File: src/rtl/pipeline_hazard_ctrl.sv
// Hazard/sequencing controller for the 5-stage RV32I pipeline: stall/flush
// generation, imem wait states, dmem back-pressure, post-reset purge, stall counter.
module pipeline_hazard_ctrl #(
  parameter int unsigned IMEM_WAIT   = 0,
  parameter int unsigned INIT_CYCLES = 3,
  parameter int unsigned CNT_W       = 32
) (
  input  logic             clk,
  input  logic             rst,
  input  logic             MemReadE,
  input  logic [4:0]       RdE,
  input  logic [4:0]       Rs1D,
  input  logic [4:0]       Rs2D,
  input  logic             PCSrcE,
  input  logic             dmem_busy,
  output logic             StallF,
  output logic             StallD,
  output logic             StallE,
  output logic             FlushD,
  output logic             FlushE,
  output logic             fetch_valid,
  output logic [CNT_W-1:0] stall_cnt
);

  localparam int unsigned   WC_W     = 4;
  localparam logic [WC_W-1:0] WAIT_LD  = WC_W'(IMEM_WAIT);
  localparam logic [WC_W-1:0] INIT_LD  = WC_W'(INIT_CYCLES - 1);
  localparam bit            HAS_WAIT = (IMEM_WAIT != 0);

  typedef enum logic [1:0] {
    S_INIT  = 2'd0,
    S_RUN   = 2'd1,
    S_IWAIT = 2'd2
  } state_t;

  state_t           r_state, w_state_nxt;
  logic [WC_W-1:0]  r_wc, w_wc_nxt;
  logic [WC_W-1:0]  r_init_cnt, w_init_nxt;
  logic [CNT_W-1:0] r_stall_cnt;
  logic             w_lu;

  assign w_lu = MemReadE & (RdE != 5'd0) & ((RdE == Rs1D) | (RdE == Rs2D));

  // State, wait counter and purge counter
  always_ff @(posedge clk or posedge rst) begin
    if (rst) begin
      r_state    <= S_INIT;
      r_wc       <= WAIT_LD;
      r_init_cnt <= INIT_LD;
    end else begin
      r_state    <= w_state_nxt;
      r_wc       <= w_wc_nxt;
      r_init_cnt <= w_init_nxt;
    end
  end

  // Next state and control outputs; priority INIT > dmem_busy > PCSrcE > lu > IWAIT
  always_comb begin
    w_state_nxt = r_state;
    w_wc_nxt    = r_wc;
    w_init_nxt  = r_init_cnt;
    StallF      = 1'b0;
    StallD      = 1'b0;
    StallE      = 1'b0;
    FlushD      = 1'b0;
    FlushE      = 1'b0;
    fetch_valid = (r_state != S_INIT) && (r_wc == '0);
    case (r_state)
      S_INIT: begin
        StallF = 1'b1;
        FlushD = 1'b1;
        FlushE = 1'b1;
        if (r_init_cnt == '0) begin
          w_state_nxt = HAS_WAIT ? S_IWAIT : S_RUN;
          w_wc_nxt    = WAIT_LD;
        end else begin
          w_init_nxt = r_init_cnt - WC_W'(1);
        end
      end
      default: begin
        if (dmem_busy) begin
          StallF = 1'b1;
          StallD = 1'b1;
          StallE = 1'b1;
        end else if (PCSrcE) begin
          FlushD      = 1'b1;
          FlushE      = 1'b1;
          w_wc_nxt    = WAIT_LD;
          w_state_nxt = HAS_WAIT ? S_IWAIT : S_RUN;
        end else begin
          if (w_lu) begin
            StallF = 1'b1;
            StallD = 1'b1;
            FlushE = 1'b1;
          end
          if (r_state == S_IWAIT) begin
            // Fetch still outstanding: bubble into D unless D is being held
            StallF   = 1'b1;
            FlushD   = ~w_lu;
            w_wc_nxt = r_wc - WC_W'(1);
            if (r_wc == WC_W'(1)) w_state_nxt = S_RUN;
          end else if (!w_lu && HAS_WAIT) begin
            w_state_nxt = S_IWAIT;
            w_wc_nxt    = WAIT_LD;
          end
        end
      end
    endcase
  end

  // Saturating count of cycles with the PC held
  always_ff @(posedge clk or posedge rst) begin
    if (rst) begin
      r_stall_cnt <= '0;
    end else if (StallF && (r_stall_cnt != '1)) begin
      r_stall_cnt <= r_stall_cnt + CNT_W'(1);
    end
  end

  assign stall_cnt = r_stall_cnt;

endmodule

File: config.mk
export PLATFORM = ihp-sg13g2
export DESIGN_NAME = pipeline_hazard_ctrl
export DESIGN_NICKNAME = d
export VERILOG_FILES = /design/src/rtl/pipeline_hazard_ctrl.sv
export SDC_FILE = /design/constraint.sdc
export NUM_CORES = 1
export LEC_CHECK = 0
export CORE_MARGIN = 30
export CORE_UTILIZATION = 55
export CTS_CLUSTER_DIAMETER = 200
export DETAILED_ROUTE_END_ITERATION = 10
export DONT_BUFFER_PORTS = 1
export GPL_TIMING_DRIVEN = 0
export PLACE_DENSITY = 0.76
export REMOVE_ABC_BUFFERS = 1
export SLEW_MARGIN = 40
export SYNTH_ARGS = -nofsm -noshare
export SYNTH_HDL_FRONTEND = slang
export SYNTH_SLANG_ARGS = --single-unit
export TNS_END_PERCENT = 20
File: constraint.sdc
create_clock -name clk -period 1.4 [get_ports clk]
set_clock_uncertainty 0.2 [all_clocks]
set_input_delay 0.07 -clock clk [delete_from_list [all_inputs] [get_ports clk]]
set_output_delay 0.07 -clock clk [all_outputs]
set_load 0.02 [all_outputs]
==> run summary, run 1 <==
The run finished, with violations left. The final reports fail on negative setup slack. The arrival time reported for the critical path endpoint is 1.55 ns. Counting the buffers created by CTS gives 9. The routed length on Metal2 is 4712 µm. After synthesis, the netlist uses 30 different library cells.

Clock tree synthesis found a total of 41 sinks. The number of max-slew violations in the final report came out at 0. Summed over its instances, the top area cell type makes up 52.97% of the synthesized netlist area.

In this run the register-to-register setup slack is -0.26 ns. The critical register-to-register path endpoint is stall_cnt[23]. The beginning of the worst hold path is dmem_busy. The number of detailed-route iterations in the first pass came out at 4.

The path with the worst hold slack has its endpoint at StallE. In this run the tightest slew margin relative to its limit is 86.74%. Compared with the post-synthesis result, the final layout area differs by 11.91%.

The TritonCTS clock tree is built. The detailed-route vias per instance came out at 6.770. Setup repair after global routing could not meet its margin everywhere. The number of tap instances came out at 0. The fmax came out at 603.0 MHz. STA classifies the critical path startpoint as a register. Of all cell types, the one taking the most synthesized area is dfrbpq_1. The total via count in the routed design came out at 1652. Overall power consumption after layout is estimated at 2537 µW. The wire length per cell after detailed routing is 33.02 µm. The number of global-route vias before repair is 1669.

The tree is rooted in a buf_4. The mean cell area of the mapped netlist is 18.59 µm². The synthesized area is 0.003792 mm². IR analysis of the VDD net gives a maximum drop of 4.321 mV. The number of instances in the synthesized netlist came out at 204.

The worst setup path is captured at a register. The top-level I/O count is 58. After synthesis, the cell types taking the most area are dfrbpq_1 (53%), xnor2_1 (10%), nand4_1 (5.2%).

The total congestion overflow after global routing came out at 0. The iteration-0 DRC count of the detailed router came out at 94. The share of the Yosys chip area taken by registers is 52.97%. The number of diodes came out at 0. The setup path with the least slack is of type register to register. Counting flops and latches in the post-synthesis netlist gives 41. In the post-route analysis, the smallest setup slack over all paths is -0.2583 ns. The site row count came out at 21. The worst-case clock buffer depth came out at 2. The tightest min-delay check is of the input pin to output pin type. The number of max-fanout violations in the final report was 0. The footprint of the flip-flops and latches is 0.002061 mm².

The first global-routing pass estimated 12000 µm of wire. dfrbpq_1 is the most common cell in the netlist. The clock input transition at the sequential cells of the worst setup and hold paths is 0.04 ns. The depth of the most critical reg-to-reg path came out at 9. The cell leakage power came out at 0.1665 µW. The slew of the pin with the lowest slew margin came out at 0.3325 ns. Counting instances, the worst hold path has a depth of 1. The area occupied by multi-input gates is 0.001666 mm². The count of filler cells inserted in the layout is 321. In this run the horizontal extent of the chip is 143.0 µm.

The die boundary height came out at 143.0 µm. The sum of net half-perimeters after detailed placement came out at 6325 µm. Summed over all layers, the routed wires come to 8057 µm. The area of the core region came out at 0.006554 mm². The number of setup violations in the final report is 32. The most used flip-flop cell after synthesis is dfrbpq_1. The layout cell share with drive strength beyond 1 is 24.18%. Data on the critical path is required at its endpoint by 1.30 ns.

The number of nets with antenna violations after routing came out at 0. The clock period minus worst slack is 1.658 ns. The number of antenna violations at the first check in global routing is 0. The number of violations of the max-capacitance limit is 0. The total die area came out at 0.02046 mm². For this run, the number of Yosys warnings is 1.

The hold violation total from the final report came out at 0. After the last flow step, the layout net total stands at 259. The starting density of the core came out at 57.86%.

By count the netlist is led by dfrbpq_1 (41), xnor2_1 (27), nand4_1 (18). The combined global-route utilization of all metal layers came out at 5.499%. The number of input and output port buffers inserted is 0. The part of the cycle the worst path needs came out at 118.4%. Detailed routing placed a total of 2999 µm of wire on Metal3. The maximum net fanout on the critical path came out at 5.

The maximum number of pins on one net before global-route repair came out at 9. The number of remaining DRC errors came out at 0. The routed wire length on Metal4 came out at 346 µm. The tightest hold margin came out at 0.05098 ns. The power density over cell area is 597.8 mW/mm². The H-tree depth came out at 3. In this run the critical register-to-register path is launched from stall_cnt[13]. The clock latency of the later-clocked register in the worst-skew pair is 0.23 ns.

At the end of routability-driven placement, the weighted congestion stood at 0.5121.
## registers in the layout, summed over array words and instances, names as in the netlist
name / cells
stall_cnt: 32
r_init_cnt: 4
r_wc: 4
r_state: 1
## worst max path at each step
| stage | from | slack (ns) | to | depth (start not counted) |
|---|---|---|---|---|
| 2_1_floorplan | RdE[3] | -0.61 | stall_cnt[30] | 6 |
| 3_3_place_gp | RdE[3] | -1.05 | stall_cnt[29] | 6 |
| 3_5_place_dp | stall_cnt[10] | -0.41 | stall_cnt[7] | 8 |
| 4_1_cts | stall_cnt[8] | -0.14 | stall_cnt[30] | 7 |
| 5_1_grt | stall_cnt[13] | -0.28 | stall_cnt[23] | 9 |
| 6_report | stall_cnt[13] | -0.26 | stall_cnt[23] | 9 |
## cells in the final DEF (no fill, tap or decap), types with 4 or more instances in the layout
master / instances
nand4_1: 18
inv_1: 15
nand2_1: 7
nand3_1: 13
xor2_1: 12
nand2b_1: 4
and2_1: 10
buf_4: 9
nor2b_1: 10
nor2_1: 7
and4_1: 5
dfrbpq_1: 12
nor3_1: 9
xnor2_1: 27
o21ai_1: 5
dfrbpq_2: 29
buf_2: 8
buf_1: 19
## metrics by stage
step	setup WS [ns]	instances	instance area [µm²]	util, %	TNS, ns
after CTS	-0.1415	240	4186	63.87	-2.290
after detailed placement	-0.4111	215	3841	58.61	-8.899
final	-0.2583	244	4244	64.76	-5.107
after floorplan	-0.6133	197	3710	-	-17.18
after global placement	-1.046	197	3710	56.62	-32.03
after global routing	-0.2825	244	4244	64.76	-6.390
## final cells by class
class,instances,area share (%)
Sequential cell,41,48.57
Inverter,9,1.197
Multi-Input combinational cell,147,39.25
Clock inverter,7,0.8978
Timing Repair Buffer,31,7.012
Clock buffer,9,3.078
## kinds of logic after synthesis
group / Yosys count / share of synthesized area (%)
buf+inv: 16 / 3.445
mux: 3 / 1.435
flops: 41 / 52.97
simple gates: 96 / 24.83
compound gates: 9 / 2.391
xor+xnor: 39 / 14.93
## what timing repair did
item	CTS	global route
pin swaps	18	12
gates resized for setup	42	8
endpoints found under the setup margin	33	32
hold buffers	1	0
setup buffers	9	4
endpoints found under the hold margin	2	0
## report_power, final
group          internal [µW]  total (µW)  switching [µW]
sequential              1720        1850             134
combinational           82.4         163            80.9
clock                    251         519             268
## critical path, cell delays in order (launching register included)
cell and delay [ns]:
dfrbpq_2 0.25, and4_1 0.21, nand4_1 0.18, buf_2 0.15, buf_8 0.08, o21ai_1 0.15
buf_1 0.12, nor3_1 0.04, nand2_1 0.05, xnor2_1 0.10
## metal layers
layer   track usage, %  vias up  share of wire (%)
Metal4          0.2712        0                4.3
Metal2           15.28      789                 58
Metal3           7.394       53                 37
Metal1               -      810                  -
Metal5               0        -                  0
Note: power is estimated with default switching activity, not from simulation.
==> run 2: changes to the inputs <==
- CORE_UTILIZATION: 55 -> 61
- PLACE_DENSITY: 0.76 -> 0.8
- clock period: 1.4 -> 1.7 ns (I/O delays scaled with it)
==> run 2 against run 1 <==
  * The run now ends clean
  * Critical path depth fell by 2
  * Wire length down 7.4%
  * Sequential share of layout area is 2.0 points higher
  * Clock power decreased by 19%
  * Non-clock buffer count decreased by 14
  * Largest cell class unchanged
  * Global-route usage is 0.11 points lower
  * Combinational power shrank 21%
  * Highest routed layer unchanged
  * Largest power group unchanged
  * Die area down 5.8%
==> run summary, run 2 (synthesis results as in run 1) <==
The run finished with clean final reports. The peak supply drop came out at 14.82 mV. The worst setup path is of the register to register kind. The wire length per cell after detailed routing came out at 32.43 µm.

In this design, the critical path's most frequently occurring cell is nand4_1. The cell leakage power is 0.1333 µW. The arrival time reported for the critical path endpoint came out at 1.51 ns. TritonCTS built the clock tree.

The CTS sink count is 41. The synthesis-to-layout area growth came out at 7.368%. Once detail routing completed, the nets flagged for antenna violations numbered 0. At the worst endpoint, the required time is 1.59 ns. The net count of the finished layout is 245. The number of max-slew violations in the final report came to 0.

Traced cell by cell, the critical path runs through and4_2, nand4_1, buf_2, nor2_2, nand4_1, nor2b_1, xor2_1. The maximum net fanout on the critical path came out at 6. STA classifies the critical path startpoint as a register.

For this design the top-level I/O count stands at 58. Global routing consumed, over all layers together, 5.385% of the routing resources. The fmax came out at 617.0 MHz. The number of global-route vias before repair is 1599. The largest individual stage delay along the critical path comes from the cell dfrbpq_2. The tool flagged a number of max-cap violations equal to 0. The floorplan step defined a die boundary enclosing 0.01928 mm². The routed design has 7460 µm of wire.

The layout cell share with drive strength beyond 1 is 20.00%. The H-tree depth came out at 3. The site row count is 20. The die boundary height is 138.8 µm. CTS placed an instance of buf_4 at the clock tree root. The design area came out at 0.004072 mm². The clock input transition at the sequential cells of the worst setup and hold paths came out at 0.04 ns. The final route contains 1554 vias. The wire length of the first global-routing pass is 11520 µm. The number of setup violations in the final report came out at 0. The capturing element type of the critical path is a register. The horizontal die dimension came out at 138.8 µm. The sum of net half-perimeters after detailed placement is 6083 µm. The max-slew headroom at the worst pin is 86.60%. The worst hold-check path type is input pin to register.

The number of tap instances came out at 0. Buffers placed on the I/O ports in this run total 0. The iteration-0 DRC count of the detailed router is 69. The clock period minus worst slack came out at 1.621 ns. The floorplan step defined a core boundary enclosing 0.005915 mm². The detailed-route vias per instance came out at 6.757. Dividing the final minimum period by the clock period gives 95.34%. Adding up every negative setup slack in the final design gives 0 ns. The number of detailed-route iterations in the first pass came out at 4. The register with the most flip-flops in the layout has 32 of them.

The number of max-fanout violations in the final report came to 0. In the layout the commonest cells are xnor2_1 (27), dfrbpq_2 (27), nand4_1 (18). The number of antenna violations at the first check in global routing came to 0. The slew of the pin with the lowest slew margin came out at 0.3359 ns. In this run the power density over the cells is 509.0 mW/mm². The number of antenna diodes in the final layout is 0. The maximum number of pins on one net before global-route repair is 9.

The worst-case clock buffer depth is 2. The total congestion overflow after global routing came out at 0. The clock latency of the later-clocked register in the worst-skew pair is 0.22 ns. The hold violation total from the final report came out at 0. The number of clock buffers added by TritonCTS is 9. The overall power after layout came out at 2073 µW. The initial utilization of the core area, before any placement, comes to 64.11%. At the end of routability-driven placement, the weighted congestion stood at 0.5128. The placed instance area is 0.003819 mm². The number of remaining DRC errors came out at 0.

On the worst path, the slowest cell contributes a delay of 0.25 ns. Setup repair after global routing could not meet its margin everywhere.
[run 2: cell types whose count changed in the layout (fill, tap and decap cells not counted), moves of 2 or more]
cell      change
dfrbpq_1      +2
dfrbpq_2      -2
buf_2         -4
buf_1         -7
nand2_1       +2
buf_8         -3
nand2_2       -2
[run 2: area by class of cell]
cell class / instances / area (µm²)
inverter: 9 / 48.99
multi-input combinational: 147 / 1657
timing repair buffer: 17 / 139.7
sequential: 41 / 2058
clock inverter: 7 / 38.10
clock buffer: 9 / 130.6
fill: 288 / 1843
[run 2: path summary, 6_finish.rpt]
check | startpoint | to | slack (ns) | cells after the start
worst min register to register | r_wc[3] | r_wc[3] | 0.08 | 1
min in group asynchronous | rst | stall_cnt[23] | 0.35 | 3
worst max register to register | stall_cnt[10] | stall_cnt[28] | 0.08 | 7
worst min-delay path | dmem_busy | stall_cnt[27] | 0.08 | 5
max in group asynchronous | rst | stall_cnt[24] | 0.65 | 4
worst max-delay path | stall_cnt[10] | stall_cnt[28] | 0.08 | 7
[run 2: per-layer routing]
metal   wire, µm  global-route usage (%)
Metal5         0                       0
Metal4       181                       0
Metal3      2765                   7.359
Metal2      4513                   15.06
[run 2: stage by stage]
step                worst slack, ns  utilization (%)  hold WS, ns  instances
floorplan                   -0.3283                -      0.05616        197
global placement            -0.7705            62.73      0.06566        197
detailed placement          -0.2086            64.57      0.07061        212
CTS                       0.0002162            68.77      0.08374        231
global route               -0.02224            68.83      0.09292        230
finish                      0.07925            68.83      0.08094        230
[run 2: what timing repair did]
| action | CTS | global route |
|---|---|---|
| pin swaps | 0 | 1 |
| setup buffers | 2 | 0 |
| hold endpoints to repair | 5 | 0 |
| endpoints found under the setup margin | 11 | 18 |
| cloned | 0 | 0 |
| hold buffers | 1 | 0 |
| gates resized for setup | 26 | 6 |
[run 2: worst max-delay path: cells and delay by family (launching register included)]
kind | cells | cell delay (ns)
XOR/XNOR | 1 | 0.14
buffers and inverters | 1 | 0.14
flip-flops | 1 | 0.25
AND/OR/NAND/NOR | 5 | 0.75
[run 2: power by group]
group	internal, µW	switching, µW
Combinational	64.5	63.4
Clock	207	213
Sequential	1410	111
==> run 3: changes to the inputs <==
- CORE_UTILIZATION: 61 -> 36
- PLACE_DENSITY: 0.8 -> 0.59
==> run 3 against run 2 <==
  * Final cell count shrank 0.87%
  * Largest cell class unchanged
  * Highest routed layer unchanged
  * Via count shrank 6.2%
  * Largest power group unchanged
  * Critical path type unchanged
  * The run now ends with negative hold slack unresolved
  * First-iteration DRC count grew 19%
==> run summary, run 3 (synthesis results as in run 1) <==
The run finished, with violations left. The final reports fail on negative hold slack. The critical path launch point type is a register. The number of antenna violations at the first check in global routing is 0. The maximum number of pins on one net before global-route repair is 9. The max-slew headroom at the worst pin is 85.97%. The detailed-route vias per instance is 6.390. Setup repair after global routing could not meet its margin everywhere. The number of input and output port buffers inserted is 0. The fmax came out at 631.7 MHz. The first routing iteration left 82 violations. The die boundary height came out at 162.6 µm. The clock period minus worst slack came out at 1.583 ns. The first TritonRoute pass finished after 4 iterations. The layout cell share with drive strength beyond 1 is 17.98%.

The worst setup path is of the register to register kind. The power density over cell area is 512.3 mW/mm². Counting every sink on the clock net gives 41. Detailed routing inserted a total of 1457 vias.

The number of setup violations in the final report came out at 0. The root buffer selected by CTS is buf_4. Once detail routing completed, the nets flagged for antenna violations numbered 0. Hold timing on the final database bottoms out at a slack of -0.002784 ns. For this configuration, the core starts out at a cell density of 36.34%. The TritonCTS clock tree is built.

The number of buffers created by CTS is 9. The number of max-fanout violations in the final report is 0. The number of max-slew violations in the final report is 0. The post-detailed-routing wire length is 7455 µm. The synthesis-to-layout area growth is 6.651%. In the layout the commonest cells are xnor2_1 (27), dfrbpq_2 (24), nand4_1 (18). Summed over all layers, the global routing overflow is 0. The arrival time reported for the critical path endpoint is 1.50 ns. The number of diodes is 0.

The clock reaches the later pin of the worst-skew pair after 0.23 ns. The summed negative setup slack over all endpoints came out at 0 ns. The wire length per cell after detailed routing is 32.70 µm. Leaving out fill and tap cells, the most frequent cell in the layout is xnor2_1. The data required time at the worst endpoint is 1.62 ns. The clock input transition at the sequential cells of the worst setup and hold paths is 0.04 ns. Counting the fill cells in the layout gives 642.

The total die area came out at 0.02645 mm². The number of remaining DRC errors came out at 0. The post-layout net count is 243.

The first global-routing pass estimated 11330 µm of wire. The maximum net fanout on the critical path is 6. The cell leakage power came out at 0.4186 µW. The number of cells on the worst reg-to-reg path is 7. STA classifies the critical path endpoint as a register. In this run the core area contains 27 standard-cell rows. The slew of the pin with the lowest slew margin is 0.3518 ns. The region available for standard cell placement spans 0.01043 mm².

The number of tap instances is 0. The hold violation total from the final report was 4. The worst-case IR drop observed on VDD is 2.417 mV. The weighted congestion reported at the end of routability-driven placement came out at 0.5021. The placed instance area is 0.003812 mm². The sum of net half-perimeters after detailed placement came out at 5989 µm. The register with the most flip-flops in the layout has 32 of them. The worst hold-check path type is input pin to async pin.

Counting along the longest clock path gives a buffer depth of 2. The part of the cycle the worst path needs is 93.12%. The horizontal die dimension is 162.6 µm. The number of violations of the max-capacitance limit came out at 0. The top-level I/O count is 58. In this run the number of H-tree levels came out at 3. At the end of the flow the core is filled with cells to 38.76%. The number of global-route vias before repair is 1531. The combined global-route utilization of all metal layers came out at 4.020%. The design area is 0.004044 mm².
## run 3: worst paths after layout
kind	slack [ns]	to	start
setup / recovery	0.12	stall_cnt[30]	stall_cnt[10]
hold / removal	-0.003	stall_cnt[28]	rst
setup reg to reg	0.12	stall_cnt[30]	stall_cnt[10]
hold reg to reg	0.08	r_init_cnt[1]	r_init_cnt[1]
max in group asynchronous	0.97	stall_cnt[21]	rst
min in group clk	0.08	r_init_cnt[1]	r_init_cnt[1]
## run 3: critical path, stage by stage (launching register included)
cell and delay (ns):
dfrbpq_2 0.24, and4_2 0.23, nand4_1 0.14, buf_1 0.13
nor2_2 0.13, nand4_1 0.16, nor2b_2 0.09, mux2_1 0.17
## run 3: area by class of cell
type | instances | area [µm²] | share of cell area [%]
Multi-Input combinational cell | 147 | 1658 | 41.00
Inverter | 9 | 48.99 | 1.211
Timing Repair Buffer | 15 | 116.1 | 2.871
Sequential cell | 41 | 2052 | 50.74
Clock buffer | 9 | 130.6 | 3.230
Clock inverter | 7 | 38.10 | 0.9421
## run 3: stage by stage
| stage | setup WS (ns) | std cells | total power, µW |
|---|---|---|---|
| floorplan | -0.3283 | 197 | 1600 |
| global placement | -0.9370 | 197 | 1650 |
| detailed placement | -0.2189 | 211 | 1656 |
| CTS | 0.03143 | 229 | 2099 |
| global route | -0.001741 | 228 | 2165 |
| finish | 0.1170 | 228 | 2072 |
## run 3: report_power, final
group / switching (µW) / internal [µW]
Sequential: 112 / 1410
Clock: 219 / 206
Combinational: 60.3 / 63.3
## run 3: repair_timing
action,in CTS,in global routing
hold buffers,0,0
pin swaps,2,0
setup endpoints to repair,10,5
setup buffers,2,0
resized for setup,28,0
## run 3: metal layers
metal | vias up | wire length [µm] | GRT usage [%]
Metal5 | - | 0 | 0
Metal4 | 0 | 54 | 0
Metal3 | 19 | 3280 | 6.100
Metal2 | 663 | 4121 | 10.47
Metal1 | 775 | - | -
